[src/rtl/iobus_timer_multi.sv]
// Multi-channel timer-counter on the Otter I/O bus.
// Each channel: prescaler, reload, periodic/one-shot mode, IE and pending flag.
// Optional input capture is built when TIMER_CAPTURE_EN is defined.
module iobus_timer_multi #(
  parameter int unsigned N_CH      = 4,
  parameter int unsigned CNT_W     = 32,
  parameter int unsigned PRE_W     = 8,
  parameter logic [31:0] BASE_ADDR = 32'h1100D000
) (
  input  logic            clk,
  input  logic            rst_n,
`ifdef TIMER_CAPTURE_EN
  input  logic [N_CH-1:0] cap_in,
`endif
  input  logic [31:0]     iobus_addr,
  input  logic [31:0]     iobus_out,
  input  logic            iobus_wr,
  output logic [31:0]     iobus_in,
  output logic            rd_hit,
  output logic            tc_intr
);

  localparam logic [31:0] StatusOff = 32'(16 * N_CH);

  logic [N_CH-1:0]  en_q, en_d;
  logic [N_CH-1:0]  mode_q, mode_d;
  logic [N_CH-1:0]  ie_q, ie_d;
  logic [N_CH-1:0]  pend_q, pend_d;
  logic [PRE_W-1:0] pre_q [N_CH];
  logic [PRE_W-1:0] pre_d [N_CH];
  logic [PRE_W-1:0] psc_q [N_CH];
  logic [PRE_W-1:0] psc_d [N_CH];
  logic [CNT_W-1:0] reload_q [N_CH];
  logic [CNT_W-1:0] reload_d [N_CH];
  logic [CNT_W-1:0] count_q [N_CH];
  logic [CNT_W-1:0] count_d [N_CH];

`ifdef TIMER_CAPTURE_EN
  logic [CNT_W-1:0] cap_q [N_CH];
  logic [CNT_W-1:0] cap_d [N_CH];
  logic [N_CH-1:0]  cap_s1_q, cap_s2_q, cap_s3_q;
  logic [N_CH-1:0]  cap_rise;
`endif

  // Address decode: offset from base, word-aligned, at or below STATUS.
  logic [31:0] off;
  logic        hit;
  logic        is_status;
  logic [1:0]  reg_sel;

  assign off       = iobus_addr - BASE_ADDR;
  assign hit       = (off[1:0] == 2'b00) && (off <= StatusOff);
  assign is_status = hit && (off == StatusOff);
  assign reg_sel   = off[3:2];
  assign rd_hit    = hit;

`ifdef TIMER_CAPTURE_EN
  // Edge detect on the synchronised capture inputs.
  assign cap_rise = cap_s2_q & ~cap_s3_q;
`endif

  // Level interrupt from registered pending and enable state.
  assign tc_intr = |(pend_q & ie_q);

  // Combinational read mux.
  always_comb begin
    iobus_in = '0;
    if (is_status) begin
      iobus_in[N_CH-1:0] = pend_q;
    end else if (hit) begin
      for (int unsigned c = 0; c < N_CH; c++) begin
        if (off[31:4] == 28'(c)) begin
          unique case (reg_sel)
            2'd0: begin
              iobus_in[0]         = en_q[c];
              iobus_in[1]         = mode_q[c];
              iobus_in[2]         = ie_q[c];
              iobus_in[3]         = pend_q[c];
              iobus_in[8 +: PRE_W] = pre_q[c];
            end
            2'd1: iobus_in[CNT_W-1:0] = reload_q[c];
            2'd2: iobus_in[CNT_W-1:0] = count_q[c];
            2'd3: begin
`ifdef TIMER_CAPTURE_EN
              iobus_in[CNT_W-1:0] = cap_q[c];
`endif
            end
            default: iobus_in = '0;
          endcase
        end
      end
    end
  end

  // Per-channel next state: prescaler/count progression, then bus writes override.
  always_comb begin
    en_d     = en_q;
    mode_d   = mode_q;
    ie_d     = ie_q;
    pend_d   = pend_q;
    pre_d    = pre_q;
    psc_d    = psc_q;
    reload_d = reload_q;
    count_d  = count_q;
`ifdef TIMER_CAPTURE_EN
    cap_d    = cap_q;
`endif
    for (int unsigned c = 0; c < N_CH; c++) begin : g_ch
      logic ch_sel;
      logic tick;
      logic set_ev;
      logic clr_ev;
      ch_sel = hit && !is_status && (off[31:4] == 28'(c));
      tick   = en_q[c] && (psc_q[c] == pre_q[c]);
      set_ev = 1'b0;

      if (en_q[c]) begin
        psc_d[c] = tick ? '0 : psc_q[c] + PRE_W'(1);
      end

      if (tick) begin
        if (count_q[c] != '0) begin
          count_d[c] = count_q[c] - CNT_W'(1);
        end else begin
          set_ev = 1'b1;
          if (mode_q[c]) begin
            en_d[c] = 1'b0;
          end else begin
            count_d[c] = reload_q[c];
          end
        end
      end

`ifdef TIMER_CAPTURE_EN
      // Latches the pre-tick count.
      if (cap_rise[c]) begin
        cap_d[c] = count_q[c];
        set_ev   = 1'b1;
      end
`endif

      clr_ev = (iobus_wr && ch_sel && (reg_sel == 2'd0) && iobus_out[3]) ||
               (iobus_wr && is_status && iobus_out[c]);

      if (iobus_wr && ch_sel && (reg_sel == 2'd0)) begin
        en_d[c]   = iobus_out[0];
        mode_d[c] = iobus_out[1];
        ie_d[c]   = iobus_out[2];
        pre_d[c]  = iobus_out[8 +: PRE_W];
        if (!en_q[c] && iobus_out[0]) begin
          psc_d[c] = '0;
        end
      end

      // Reload write beats a same-edge tick.
      if (iobus_wr && ch_sel && (reg_sel == 2'd1)) begin
        reload_d[c] = iobus_out[CNT_W-1:0];
        count_d[c]  = iobus_out[CNT_W-1:0];
        psc_d[c]    = '0;
      end

      // Event set beats software clear.
      if (set_ev) begin
        pend_d[c] = 1'b1;
      end else if (clr_ev) begin
        pend_d[c] = 1'b0;
      end
    end
  end

  // State registers.
  always_ff @(posedge clk or negedge rst_n) begin
    if (!rst_n) begin
      en_q     <= '0;
      mode_q   <= '0;
      ie_q     <= '0;
      pend_q   <= '0;
      pre_q    <= '{default: '0};
      psc_q    <= '{default: '0};
      reload_q <= '{default: '0};
      count_q  <= '{default: '0};
    end else begin
      en_q     <= en_d;
      mode_q   <= mode_d;
      ie_q     <= ie_d;
      pend_q   <= pend_d;
      pre_q    <= pre_d;
      psc_q    <= psc_d;
      reload_q <= reload_d;
      count_q  <= count_d;
    end
  end

`ifdef TIMER_CAPTURE_EN
  // Capture registers and two-flop synchroniser plus edge-detect stage.
  always_ff @(posedge clk or negedge rst_n) begin
    if (!rst_n) begin
      cap_q    <= '{default: '0};
      cap_s1_q <= '0;
      cap_s2_q <= '0;
      cap_s3_q <= '0;
    end else begin
      cap_q    <= cap_d;
      cap_s1_q <= cap_in;
      cap_s2_q <= cap_s1_q;
      cap_s3_q <= cap_s2_q;
    end
  end
`endif

endmodule

[config.mk]
export PLATFORM = ihp-sg13g2
export DESIGN_NAME = iobus_timer_multi
export DESIGN_NICKNAME = d
export VERILOG_FILES = /design/src/rtl/iobus_timer_multi.sv
export SDC_FILE = /design/constraint.sdc
export NUM_CORES = 1
export LEC_CHECK = 0
export BUFFER_PORTS_ARGS = -buffer_cell sg13g2_buf_1
export CORE_MARGIN = 20
export CORE_UTILIZATION = 53
export DETAILED_ROUTE_END_ITERATION = 8
export GPL_TIMING_DRIVEN = 0
export PLACE_DENSITY = 0.73
export SYNTH_ARGS = -nofsm -noshare
export SYNTH_HDL_FRONTEND = slang
export SYNTH_SLANG_ARGS = --single-unit
[constraint.sdc]
create_clock -name clk -period 2.4 [get_ports clk]
set_input_delay 0.36 -clock clk [delete_from_list [all_inputs] [get_ports clk]]
set_output_delay 0.36 -clock clk [all_outputs]
set_load 0.1 [all_outputs]
**Yosys cells after proc, flatten, opt, wreduce, memory -nomap -nowiden**

Cells that the tools add are included.

- Output and inout port bits: 34
- Input port bits: 67
- Bits in registers: 336
- Word-level logic and storage cells: 231

- Muxes and demuxes: 93
- Reduce and logical (&&, ||, !) cells: 77
- $add $sub $neg: 9
- Bitwise operators: 1
- Magnitude comparators: 1
- Equal/unequal tests: 18

Operators by type and width:

| kind | count |
|---|---|
| $mux 32 | 23 |
| $mux 8 | 20 |
| $pmux 16 s2 | 4 |
| $reduce_bool 32->1 | 4 |
| $sub 32x1->32 const B | 4 |
| $pmux 8 s3 | 4 |
| $eq 28x2->1 const B | 2 |
| $pmux 4 s3 | 4 |
| $logic_and 1x1->1 | 36 |
| $add 8x1->8 const B | 4 |
| $eq 32x7->1 const B | 1 |
| $eq 8x8->1 | 4 |
| $le 32x7->1 const B | 1 |
| $mux 1 | 32 |
| $pmux 4 s2 | 4 |
| $reduce_bool 2->1 | 16 |
| $sub 32x29->32 const B | 1 |
| $eq 28x1->1 const B | 1 |
| $logic_not 28->1 | 1 |
| $mux 28 | 1 |
| $ne 3x1->1 const B | 4 |
| $reduce_and 3->1 | 4 |
| $ne 2x1->1 const B | 4 |
| $reduce_and 2->1 | 4 |
| 8 further kinds | 16 |

**Depth between registers and ports, before layout**

Gate-level depths: netlist (run 1).

- Depth after elaboration: 14
- Depth in mapped cells: 12
- Mapped depth without buffers: 6

**Worst setup path after synthesis (run 1)**

No wires, ideal clock.

- Path type: input to output
- From: input iobus_addr[19]
- To: output iobus_in[25]
- Data arrival time: 2.041 ns
- Buffers on the path: 3
- Cell stages on the path: 9
- Slack: -0.001 ns
- Required time: 2.040 ns
- Cells stage by stage: or4_1 nor4_2 nand4_1 buf_4 buf_8 nor4_2 buf_1 nand2_1 a21oi_1

- Longest elaborated chain between the ends: 13
- Elaborated cells between the ends (all ways): 20
- Classes of those cells: add/sub (1); order compare (1); eq/ne (4); mux (11); reduce/logical (3)

RTL lines:

| what | RTL line | source |
|---|---|---|
| start, declared | 15 | `input logic [31:0] iobus_addr,` |
| $sub 32x29->32 * | 51 | `assign off = iobus_addr - BASE_ADDR;` |
| $logic_not 28->1 | 72 | `if (off[31:4] == 28'(c)) begin` |
| $mux 32 | 72 |  |
| $mux 32 | 70 | `end else if (hit) begin` |
| $mux 32 | 68 | `if (is_status) begin` |
| $pmux 16 s2 | 73 | `unique case (reg_sel)` |
| $mux 32 | 72 |  |
| $pmux 16 s2 | 73 |  |
| $mux 32 | 72 |  |
| $pmux 16 s2 | 73 |  |
| $mux 32 | 72 |  |
| $mux 32 | 70 |  |
| $mux 28 * | 68 |  |
| end, declared | 18 | `output logic [31:0] iobus_in,` |

Every way passes the cells marked *; elsewhere a longest branch is shown, timed or not. The select of a mux whose other input is x is not followed.

**Final worst setup path (run 1)**

- From: input iobus_addr[2]
- To: output iobus_in[9]

- Longest elaborated chain between the ends: 14
- Elaborated cells between the ends (all ways): 24
- Classes of those cells: add/sub (1); order compare (1); eq/ne (6); mux (12); reduce/logical (4)

RTL lines:

| what | RTL line |
|---|---|
| $sub 32x29->32 * | 51 |
| $eq 2x2->1 (tied with other cells) | 73 |
| $pmux 8 s3 | 73 |
| $mux 32 | 72 |
| $mux 32 | 70 |
| $mux 32 | 68 |
| $pmux 8 s3 | 73 |
| $mux 32 | 72 |
| $pmux 8 s3 | 73 |
| $mux 32 | 72 |
| $pmux 8 s3 | 73 |
| $mux 32 | 72 |
| $mux 32 | 70 |
| $mux 28 * | 68 |

Marks and branches as above.

==> results of run 1 <==
state kept, by name, indices dropped and copies added, names as in the netlist:
name      flops
count_q     128
en_q          4
ie_q          4
mode_q        4
pend_q        4
pre_q        32
psc_q        32
reload_q    128
stage by stage:
step | TNS (ns) | utilization (%) | worst slack, ns
2_1_floorplan | 0 | - | 0.0130
3_3_place_gp | -2056.95 | 54.5 | -6.27
3_5_place_dp | -30.61 | 56.5 | -0.991
4_1_cts | 0 | 61.2 | 0.000771
5_1_grt | -0.160 | 61.9 | -0.0408
6_report | 0 | 61.9 | 0.00901
per-layer routing:
layer	global-route usage (%)	up-vias
Metal5	0.361	-
Metal4	3.96	152
Metal3	24.9	2062
Metal2	37.8	10500
Metal1	-	9826
layout by cell type, fill, tap and decap left out, drive strengths merged, types with 111 or more instances in the layout:
cell    instances
a21oi         163
a22oi         130
buf           702
dfrbpq        336
inv           156
mux2          150
nand2         268
nand3         171
nor2          111
o21ai         210
cell type report:
type,count,area [sq um]
sequential,336,16500
multi-input combinational,1723,18400
buffer,357,3790
timing repair buffer,288,3130
fill,3673,27700
inverter,156,851
clock buffer,57,2390
critical path, stage by stage:
cell and delay (ns):
sg13g2_buf_4 0.10, sg13g2_buf_2 0.12, sg13g2_buf_4 0.15, sg13g2_buf_2 0.12, sg13g2_buf_4 0.16, sg13g2_buf_2 0.14, sg13g2_buf_4 0.15, sg13g2_a21oi_1 0.08
sg13g2_o21ai_1 0.18, sg13g2_a22oi_1 0.17, sg13g2_a21oi_2 0.15, sg13g2_buf_8 0.14
what timing repair did:
| item | 4_1_cts | 5_1_grt |
|---|---|---|
| setup buffers | 5 | 13 |
| setup endpoints to repair | 33 | 37 |
| gates cloned | 0 | 0 |
| gates resized for setup | 199 | 53 |
| pin swaps | 19 | 36 |
| endpoints found under the hold margin | 0 | 0 |
where the power goes:
group          internal [mW]  switching [mW]
combinational          0.100           0.328
sequential              7.24        0.000118
clock                   3.16            1.77
total                   10.5            2.10
kinds of logic (layout without fill, tap and decap cells):
logic type,after synthesis,count (layout)
AOI/OAI and AO/OA,555,555
xor gates and xnor gates,67,67
buffers and inverters,516,858
DFF,336,336
muxes,150,150
and+or+nand+nor,951,951
path summary, 6_finish.rpt:
path,slack (ns),endpoint,cells after the start
max in group asynchronous,0.87,reload_q[70]$_DFFE_PN0P_,6
min in group asynchronous,0.70,reload_q[99]$_DFFE_PN0P_,3
worst max register to register,0.16,count_q[44]$_DFFE_PN0P_,13
worst min register to register,0.29,reload_q[1]$_DFFE_PN0P_,2
worst max-delay path,0.009,iobus_in[9],12
worst min-delay path,0.24,count_q[123]$_DFFE_PN0P_,3
==> impl_summary.txt, run 1 <==
----------------------------------------------------
[Status]
  Status ... completed

[Synth]
  Mapped Avg Cell Area ... between 15 and 20 sq um
  Fraction of synthesized cell area taken by the top area cell type ... between 40% and 50%
  Combinational family with the most area after synthesis ... simple AND/OR/NAND/NOR gates
  Top_reg_cell synth ... sg13g2_dfrbpq_1
  Netlist Area Pre-Place ... a little under 40,000 sq um
  Top cell type by total area after synthesis ... sg13g2_dfrbpq_1
  Top cell types by occurrence after synthesis ... sg13g2_dfrbpq_1 (336), sg13g2_nand2_1 (266), sg13g2_o21ai_1 (210), sg13g2_nand3_1 (171), sg13g2_buf_1 (160)
  Portion of the post-synthesis area used by sequential elements ... about 42%
  Cell types occupying the most area after synthesis ... sg13g2_dfrbpq_1 (42%), sg13g2_mux2_1 (7.0%), sg13g2_nand2_1 (4.9%)
  Post-synthesis compound-gate area fraction ... 14.1%
  Most common cell in the netlist ... sg13g2_dfrbpq_1
  Syn Nets ... around 2,600
  Multiplexer area fraction after synthesis ... 6.97%
  Number of cells produced by synthesis ... between 2,000 and 3,000
  Simple-gate share of the synthesized area ... around 23%
  Number of unique standard cell types used by synthesis ... 37
  Synth warnings ... 1
  Number of storage elements in the synthesis netlist ... 336
  Parity-gate share of the synthesized area counting xor and xnor cells ... 2.49%

[Floorplanning]
  Tapcell Cnt ... 0
  Vertical extent of the die ... 311 um
  Area of the core region ... 72,800 sq um
  Area of the die ... between 90,000 and 100,000 sq um
  Effective utilization at floorplan ... 53.7%
  Num ports ... between 100 and 150
  Row Count ... between 70 and 80
  Die X-Extent ... 311 um

[Detailed routing]
  Remaining number of nets flagged by the antenna check after routing ... 0
  Count of TritonRoute iterations in the first routing pass ... 5
  Uppermost metal layer occupied by signal nets ... Metal5
  DR vias/cell ... ~7.7
  Amount of wire on Metal3 after detailed routing ... between 50,000 and 60,000 um
  Iteration-0 DRC Markers ... around 2,600
  Total number of vias ... around 23,000
  Metal2 Routed Length ... about 51,000 um
  Wirelength per Cell ... between 40 and 50 um
  Length of routed Metal4 wiring ... a little under 20,000 um
  Remaining DRCs ... 0
  Total Wirelength ... approximately 130,000 um

[Clock tree]
  Clock transition time at the flip-flop clock pins of the worst setup and hold paths ... around 0.030 ns
  Quantity of hold-fixing buffers added after cts ... 0
  Level count of the clock H-tree ... 3
  TritonCTS sink count ... between 300 and 400
  Max Root-Sink Buffers ... 3
  TritonCTS clock tree ... done
  Worst skew pair latency ... between 0.3 and 0.4 ns
  Cell chosen for the clock root ... sg13g2_buf_8
  CTS buffer count ... just over 50

[Power and ir drop]
  Leak ... roughly 2000 nW
  Maximum ir drop on the vdd rail ... between 5 and 6 mV
  Total power draw ... around 13 mW
  Power density cells ... 280 nW/um^2

[Worst setup path]
  Critical path origin ... iobus_addr[2]
  Critical register-to-register path startpoint ... count_q[43]$_DFFE_PN0P_
  Startpoint class of the critical path ... primary input
  Largest fanout on the critical path ... 8
  Worst EP arrival ... slightly above 2 ns
  Worst setup EP type ... primary output
  Kind of critical path ... in -> out
  Crit path required time ... between 2 and 2.5 ns

[Timing]
  Headroom to the max-slew limit ... just over 70%
  Final min period ... approximately 2.4 ns
  Unrepaired setup endpoints after global routing ... yes
  Pins over their fanout limit ... 0
  Final Hold Slack ... approximately 0.24 ns
  Final Hold Violating Endpoints ... 0
  Part of the cycle the worst path needs ... between 90% and 100%
  Clock Skew ... between 0.015 and 0.02 ns
  Highest clock rate ... 418 MHz
  Slew at the pin closest to its max-slew limit ... ~0.70 ns
  Final count of negative-setup-slack endpoints ... 0
  Max-slew violations ... 0

[Place]
  Detailed Place HPWL ... approximately 100,000 um
  Post-place instance area ... roughly 41,000 sq um
  Port Buffer Count ... between 70 and 80
  Number of placed instances with taps included ... 2,845
  Final Wtd Congestion ... around 0.56

[Hold path]
  Worst min-delay path startpoint ... iobus_out[27]
  Worst hold path class ... in -> reg

[Final layout]
  Final std cells w/o fill ... just under 3,000
  Count of antenna diodes in the layout ... 0
  Final-stage net count ... 2,980
  Synthesis-to-layout area growth ... 15.3%
  Share of post-route cells with drive strength above 1 ... approximately 15%
  Area of all placed cells without fillers ... approximately 45,000 sq um

[Global routing]
  Number of antenna violations at the first check in global routing ... 0
  Vias in the first global route ... 20,700
  Largest net degree at the start of global routing ... 9
  Total GRT Usage ... approximately 16%
  Wire length of the first global-routing pass ... between 150,000 and 200,000 um
  Total congestion overflow ... 0

[Run]
  Max-cap violations ... 0

----------------------------------------------------
Note: power is estimated with default switching activity, not from simulation.
==> run 2: changes to the inputs <==
- CORE_UTILIZATION: 53 -> 55
- PLACE_DENSITY: 0.73 -> 0.75
==> impl_summary.txt, run 2 (same netlist as run 1, synthesis figures left out) <==
----------------------------------------------------
[Status]
  Status ... complete, but fails checks (was completed)
  Violations in the final reports ... setup timing

[Timing]
  Final Hold Violating Endpoints ... 0 (unchanged)
  Headroom to the max-slew limit ... 74.3% (was 72.1%)
  Unrepaired setup endpoints after global routing ... yes (unchanged)
  Part of the cycle the worst path needs ... 100% (was 99.6%)
  Slew at the pin closest to its max-slew limit ... 0.645 ns (was 0.701 ns)
  Pins over their fanout limit ... 0 (unchanged)
  Crit path setup slack, layout ... -0.0114 ns (was 0.00901 ns)
  Max-slew violations ... 0 (unchanged)
  Highest clock rate ... 415 MHz (was 418 MHz)
  Final min period ... 2.41 ns (was 2.39 ns)
  Clock Skew ... 0.0119 ns (was 0.0161 ns)
  Final count of negative-setup-slack endpoints ... 1 (was 0)

[Power and ir drop]
  Leak ... 1840 nW (was 2050 nW)
  Reg power frac ... 57.6% (was 57.5%)
  Switching component of the power ... 2.07 mW (was 2.10 mW)
  Switching Fraction ... 16.4% (was 16.6%)
  Internal cell power ... 10.5 mW (about the same)
  Combinational group share of total power ... 3.3% (was 3.4%)
  Maximum ir drop on the vdd rail ... 4.23 mV (was 5.67 mV)
  Power density cells ... 280 nW/um^2 (about the same)
  Clk network pwr share ... 39.1% (about the same)

[Global routing]
  Wire length of the first global-routing pass ... 172,000 um (was 176,000 um)
  Largest net degree at the start of global routing ... 9 (unchanged)
  Number of antenna violations at the first check in global routing ... 0 (unchanged)
  Total GRT Usage ... 16.6% (was 16.3%)
  Vias in the first global route ... 20,800 (was 20,700)
  Total congestion overflow ... 0 (unchanged)

[Floorplanning]
  Area of the core region ... 69,400 sq um (was 72,800 sq um)
  Row Count ... 69 (was 71)
  Vertical extent of the die ... 306 um (was 311 um)
  Num ports ... 101 (unchanged)
  Area of the die ... 93,900 sq um (was 97,000 sq um)
  Tapcell Cnt ... 0 (unchanged)
  Effective utilization at floorplan ... 56.3% (was 53.7%)
  Die X-Extent ... 306 um (was 311 um)

[Final layout]
  Most common library cell in the layout ignoring fill and taps ... sg13g2_buf_1 (unchanged)
  FF+latch area ... 16,500 sq um (unchanged)
  Final-stage net count ... 2,973 (was 2,980)
  Largest registers ... count_q (128), reload_q (128) (unchanged)
  Most frequent cells in the layout ... sg13g2_buf_1 (355), sg13g2_dfrbpq_1 (336), sg13g2_nand2_1 (256), sg13g2_o21ai_1 (210), sg13g2_nand3_1 (171) (was sg13g2_buf_1 (365), sg13g2_dfrbpq_1 (336), sg13g2_nand2_1 (251), sg13g2_o21ai_1 (210), sg13g2_nand3_1 (171))
  Area of all placed cells without fillers ... 45,000 sq um (about the same)
  Count of antenna diodes in the layout ... 0 (unchanged)
  Finished Core Util ... 64.8% (was 61.9%)
  Area taken by multi-input logic gates ... 18,400 sq um (unchanged)
  Synthesis-to-layout area growth ... 15.1% (was 15.3%)
  Fill cells ... 3,417 (was 3,673)
  Share of post-route cells with drive strength above 1 ... 15.1% (was 15.0%)

[Worst setup path]
  Kind of critical path ... in -> out (unchanged)
  Register-to-register setup slack ... 0.11 ns (was 0.16 ns)
  Largest fanout on the critical path ... 8 (unchanged)
  Startpoint class of the critical path ... primary input (unchanged)
  Cell depth of the worst flop-to-flop path ... 12 (was 13)
  Worst EP arrival ... 2.05 ns (was 2.03 ns)
  Crit path required time ... 2.04 ns (about the same)
  Worst setup EP type ... primary output (unchanged)
  Destination of the worst register-to-register timing path ... count_q[20]$_DFFE_PN0P_ (was count_q[44]$_DFFE_PN0P_)
  Critical register-to-register path startpoint ... count_q[0]$_DFFE_PN0P_ (was count_q[43]$_DFFE_PN0P_)
  Critical path origin ... iobus_addr[3] (was iobus_addr[2])

[Detailed routing]
  Remaining DRCs ... 0 (unchanged)
  Amount of wire on Metal3 after detailed routing ... 54,900 um (was 53,100 um)
  Remaining number of nets flagged by the antenna check after routing ... 0 (unchanged)
  Wirelength per Cell ... 42.5 um (was 43.1 um)
  Length of routed Metal4 wiring ... 17,200 um (was 19,600 um)
  Metal2 Routed Length ... 49,300 um (was 51,400 um)
  Count of TritonRoute iterations in the first routing pass ... 5 (unchanged)
  Iteration-0 DRC Markers ... 2,416 (was 2,643)
  Total number of vias ... 22,200 (was 22,500)
  DR vias/cell ... 7.64 (was 7.72)
  Total Wirelength ... 124,000 um (was 126,000 um)

[Clock tree]
  Level count of the clock H-tree ... 3 (unchanged)
  CTS buffer count ... 51 (unchanged)
  Cell chosen for the clock root ... sg13g2_buf_8 (unchanged)
  Worst skew pair latency ... 0.34 ns (about the same)
  Max Root-Sink Buffers ... 3 (unchanged)
  Quantity of hold-fixing buffers added after cts ... 0 (unchanged)
  TritonCTS sink count ... 336 (unchanged)
  TritonCTS clock tree ... done (unchanged)
  Clock transition time at the flip-flop clock pins of the worst setup and hold paths ... 0.03 ns (about the same)

[Hold path]
  Worst hold path class ... in -> reg (unchanged)
  Hold EP ... count_q[123]$_DFFE_PN0P_ (unchanged)
  Worst min-delay path startpoint ... iobus_out[27] (unchanged)
  Cell depth of the worst hold path ... 3 (unchanged)

[Run]
  Max-cap violations ... 0 (unchanged)

[Place]
  Detailed Place HPWL ... 99,500 um (was 102,000 um)
  Final Wtd Congestion ... 0.648 (was 0.565)
  Post-place instance area ... 41,100 sq um (about the same)
  Port Buffer Count ... 72 (unchanged)

----------------------------------------------------
==> run 2: cell count changes in the layout (fill, tap and decap cells not counted), sizes merged <==
| cell | before | now |
|---|---|---|
| buf | 702 | 695 |
==> run 2: layout make-up <==
class,count,share of cell area [%]
clock buffers,57,5.31
repair buffers,280,6.85
inverters,156,1.89
multi-input cells,1723,41.0
plain buffers,358,8.36
flip-flops and latches,336,36.6
==> run 2: routing by layer <==
metal   vias up  part of all wire, %  global-route usage (%)
Metal5        -                  1.7                   0.230
Metal4      233                   14                    4.36
Metal3     1819                   44                    27.2
Metal2    10400                   40                    35.8
Metal1     9810                    -                       -
==> run 2: critical path, stage by stage <==
cell	delay (ns)
sg13g2_buf_1	0.10
sg13g2_buf_2	0.12
sg13g2_buf_4	0.14
sg13g2_nand2b_1	0.07
sg13g2_buf_2	0.12
sg13g2_buf_4	0.13
sg13g2_nor3_2	0.14
sg13g2_buf_2	0.14
sg13g2_buf_4	0.13
sg13g2_a22oi_1	0.11
sg13g2_nand3b_1	0.10
sg13g2_a22oi_1	0.16
sg13g2_a21oi_2	0.10
sg13g2_buf_8	0.12
==> run 2: through the flow <==
step                      total power, mW  std cells  hold slack, ns  worst slack (ns)  setup TNS (ns)
final                                12.6       2910           0.267           -0.0114         -0.0114
after global routing                 12.7       2910           0.238           -0.0408         -0.0857
after CTS                            12.5       2904           0.243            0.0103               0
after detailed placement             7.69       2841           0.281            -0.993          -28.60
after global placement               7.81       2647           0.276             -6.22        -2029.13
after floorplan                      7.44       2575           0.263            0.0130               0
==> run 2: how the worst max path moves through the flow <==
stage / endpoint / slack [ns] / depth (start not counted)
6_report: iobus_in[28] / -0.01 / 14
5_1_grt: iobus_in[28] / -0.04 / 12
4_1_cts: iobus_in[25] / 0.01 / 14
3_5_place_dp: iobus_in[8] / -0.99 / 14
3_3_place_gp: psc_q[4]$_DFF_PN0_ / -6.22 / 1
2_1_floorplan: iobus_in[12] / 0.01 / 9
==> run 2: timing repair <==
item | 4_1_cts | 5_1_grt
gates resized for setup | 202 | 53
pin swaps | 18 | 30
endpoints found under the setup margin | 33 | 37
setup buffers | 6 | 8
==> run 2: power groups by stage <==
stage / sequential (mW) / combinational (mW) / clock [mW]
after global routing: 7.24 / 0.434 / 5.05
final: 7.24 / 0.420 / 4.91
after detailed placement: 7.30 / 0.386 / 0
after CTS: 7.24 / 0.397 / 4.86
after global placement: 7.48 / 0.329 / 0
after floorplan: 7.31 / 0.134 / 0
==> run 3: changes to the inputs <==
- CAP_MARGIN: unset -> 15
- CELL_PAD_IN_SITES_DETAIL_PLACEMENT: unset -> 1
- CELL_PAD_IN_SITES_GLOBAL_PLACEMENT: unset -> 1
- CORE_UTILIZATION: 55 -> 50
- PLACE_DENSITY: 0.75 -> 0.84
- clock period: 2.4 -> 2.65 ns (I/O delays scaled with it)
==> impl_summary.txt, run 3 (same netlist as run 1, synthesis figures left out) <==
----------------------------------------------------
[Worst setup path]
  Cell repeated most along the worst path ... sg13g2_buf_2
  Register-to-register setup slack ... 0.32 ns (was 0.11 ns)
  Startpoint class of the critical path ... primary input (unchanged)
  Cell with the largest stage delay on the worst path ... sg13g2_buf_2 (was sg13g2_a22oi_1)
  Kind of critical path ... in -> out (unchanged)
  Destination of the worst register-to-register timing path ... count_q[49]$_DFFE_PN0P_ (was count_q[20]$_DFFE_PN0P_)
  Critical path origin ... iobus_addr[3] (unchanged)
  Worst EP arrival ... 2.22 ns (was 2.05 ns)
  Worst-path cell chain ... buf_2, buf_8, buf_4, nor2b_1, buf_2, buf_2, buf_4, buf_2, buf_4, nand2_1, o21ai_1, a22oi_1, a21oi_2, buf_8 (was buf_1, buf_2, buf_4, nand2b_1, buf_2, buf_4, nor3_2, buf_2, buf_4, a22oi_1, nand3b_1, a22oi_1, a21oi_2, buf_8)
  Crit path required time ... 2.25 ns (was 2.04 ns)
  Critical Path Max Stage Delay ... 0.16 ns (about the same)
  Crit path max-delay family ... buffers and inverters (unchanged)
  Largest fanout on the critical path ... 8 (unchanged)
  Critical register-to-register path startpoint ... count_q[43]$_DFFE_PN0P_ (was count_q[0]$_DFFE_PN0P_)
  Buffers plus inverters on the worst setup path ... 9 (was 8)
  Cell depth of the worst flop-to-flop path ... 13 (was 12)
  Worst setup EP type ... primary output (unchanged)

[Timing]
  Unrepaired setup endpoints after global routing ... yes (unchanged)
  Crit path setup slack, layout ... 0.0298 ns (was -0.0114 ns)
  Final Hold Slack ... 0.290 ns (was 0.267 ns)
  Slew at the pin closest to its max-slew limit ... 0.540 ns (was 0.645 ns)
  Pins over their fanout limit ... 0 (unchanged)
  Max-slew violations ... 0 (unchanged)
  Clock Skew ... 0.00916 ns (was 0.0119 ns)
  Final min period ... approximately 2.6 ns
  Part of the cycle the worst path needs ... a little over nine tenths
  Final Hold Violating Endpoints ... 0 (unchanged)
  Final count of negative-setup-slack endpoints ... 0 (was 1)
  Headroom to the max-slew limit ... 78.5% (was 74.3%)
  Highest clock rate ... around 380 MHz

[Final layout]
  Most common library cell in the layout ignoring fill and taps ... sg13g2_buf_1 (unchanged)
  Count of antenna diodes in the layout ... 0 (unchanged)
  Final std cells w/o fill ... 2,904 (was 2,910)
  Fill cells ... 5,143 (was 3,417)
  Final-stage net count ... 2,967 (was 2,973)
  Area of all placed cells without fillers ... 44,600 sq um (was 45,000 sq um)
  Largest registers ... count_q (128), reload_q (128) (unchanged)
  Share of post-route cells with drive strength above 1 ... 14.3% (was 15.1%)
  Area taken by multi-input logic gates ... 18,300 sq um (was 18,400 sq um)
  Synthesis-to-layout area growth ... 14.2% (was 15.1%)
  FF+latch area ... 16,500 sq um (unchanged)
  Most frequent cells in the layout ... sg13g2_buf_1 (354), sg13g2_dfrbpq_1 (336), sg13g2_nand2_1 (263), sg13g2_o21ai_1 (210), sg13g2_nand3_1 (171) (was sg13g2_buf_1 (355), sg13g2_dfrbpq_1 (336), sg13g2_nand2_1 (256), sg13g2_o21ai_1 (210), sg13g2_nand3_1 (171))

[Detailed routing]
  DR vias/cell ... 7.72 (was 7.64)
  Remaining number of nets flagged by the antenna check after routing ... 0 (unchanged)
  Iteration-0 DRC Markers ... 2,155 (was 2,416)
  Total number of vias ... 22,400 (was 22,200)
  Total Wirelength ... 134,000 um (was 124,000 um)
  Count of TritonRoute iterations in the first routing pass ... 5 (unchanged)
  Wirelength per Cell ... 46.2 um (was 42.5 um)
  Remaining DRCs ... 0 (unchanged)

[Clock tree]
  Level count of the clock H-tree ... 3 (unchanged)
  Clock transition time at the flip-flop clock pins of the worst setup and hold paths ... 0.03 ns (about the same)
  TritonCTS clock tree ... done (unchanged)
  Quantity of hold-fixing buffers added after cts ... 0 (unchanged)
  Max Root-Sink Buffers ... 3 (unchanged)
  CTS buffer count ... 51 (unchanged)
  TritonCTS sink count ... 336 (unchanged)
  Worst skew pair latency ... 0.29 ns (was 0.34 ns)
  Cell chosen for the clock root ... sg13g2_buf_16 (was sg13g2_buf_8)

[Floorplanning]
  Area of the die ... 102,000 sq um (was 93,900 sq um)
  Row Count ... 73 (was 69)
  Vertical extent of the die ... 319 um (was 306 um)
  Num ports ... 101 (unchanged)
  Area of the core region ... 77,000 sq um (was 69,400 sq um)
  Effective utilization at floorplan ... 50.7% (was 56.3%)
  Tapcell Cnt ... 0 (unchanged)
  Die X-Extent ... 319 um (was 306 um)

[Place]
  Detailed Place HPWL ... 109,000 um (was 99,500 um)
  Number of placed instances with taps included ... 2,841 (unchanged)
  Pre-CTS setup slack ... -0.966 ns (was -0.993 ns)
  Post-place instance area ... 41,000 sq um (was 41,100 sq um)
  Final Wtd Congestion ... 0.580 (was 0.648)
  Port Buffer Count ... 72 (unchanged)

[Power and ir drop]
  Power density cells ... 263 nW/um^2 (was 280 nW/um^2)
  Total power draw ... 11.7 mW (was 12.6 mW)
  Leak ... 2000 nW (was 1840 nW)
  Maximum ir drop on the vdd rail ... 7.06 mV (was 4.23 mV)

[Global routing]
  Total GRT Usage ... 16.8% (was 16.6%)
  Wire length of the first global-routing pass ... 189,000 um (was 172,000 um)
  Vias in the first global route ... 21,400 (was 20,800)
  Largest net degree at the start of global routing ... 9 (unchanged)
  Number of antenna violations at the first check in global routing ... 0 (unchanged)
  Total congestion overflow ... 0 (unchanged)

[Hold path]
  Worst min-delay path startpoint ... reload_q[1]$_DFFE_PN0P_ (was iobus_out[27])
  Hold EP ... reload_q[1]$_DFFE_PN0P_ (was count_q[123]$_DFFE_PN0P_)
  Worst hold path class ... reg -> reg (was in -> reg)
  Cell depth of the worst hold path ... 2 (was 3)

[Run]
  Max-cap violations ... 0 (unchanged)

[Status]
  Status ... completed (was complete, but fails checks)

----------------------------------------------------
-- run 3: layer usage --
metal / vias up / GRT usage (%) / routed length [um]
Metal1: 9802 / - / -
Metal2: 10900 / 40.5 / 60400
Metal3: 1646 / 25.2 / 56200
Metal4: 74 / 3.19 / 16500
Metal5: - / 0.221 / 998
-- run 3: stage by stage --
stage | TNS [ns] | util (%)
after floorplan | 0 | -
after global placement | -1987.30 | 51.4
after detailed placement | -24.17 | 53.3
after CTS | -0.0171 | 57.7
after global routing | 0 | 57.9
final | 0 | 57.9
-- run 3: worst max path at each step --
stage | end | slack, ns | cells after the start
floorplan | iobus_in[25] | 0.17 | 9
finish | iobus_in[11] | 0.03 | 14
global placement | psc_q[5]$_DFF_PN0_ | -6.12 | 1
global route | iobus_in[5] | 0.002 | 14
detailed placement | iobus_in[26] | -0.97 | 14
CTS | iobus_in[7] | -0.01 | 14
-- run 3: repair_timing --
item	4_1_cts	5_1_grt
endpoints found under the setup margin	33	32
setup buffers	5	2
gates resized for setup	170	34
pin swaps	11	21
-- run 3: tightest hold or removal path, stage by stage, from the launching register on --
cell	delay (ns)
sg13g2_dfrbpq_1	0.17
sg13g2_nand2_1	0.04
sg13g2_o21ai_1	0.04
-- run 3: report_power, final --
| group | internal (mW) | switching, mW |
|---|---|---|
| Sequential | 6.56 | 0.0000985 |
| Clock | 3.13 | 1.64 |
| Combinational | 0.0872 | 0.313 |
-- run 3: final cells by class --
cell class | count | share of cell area [%]
clock buffer | 57 | 5.80
buffer | 359 | 8.19
sequential | 336 | 36.9
inverter | 156 | 1.91
multi-input combinational | 1723 | 41.1
timing repair buffer | 273 | 6.04
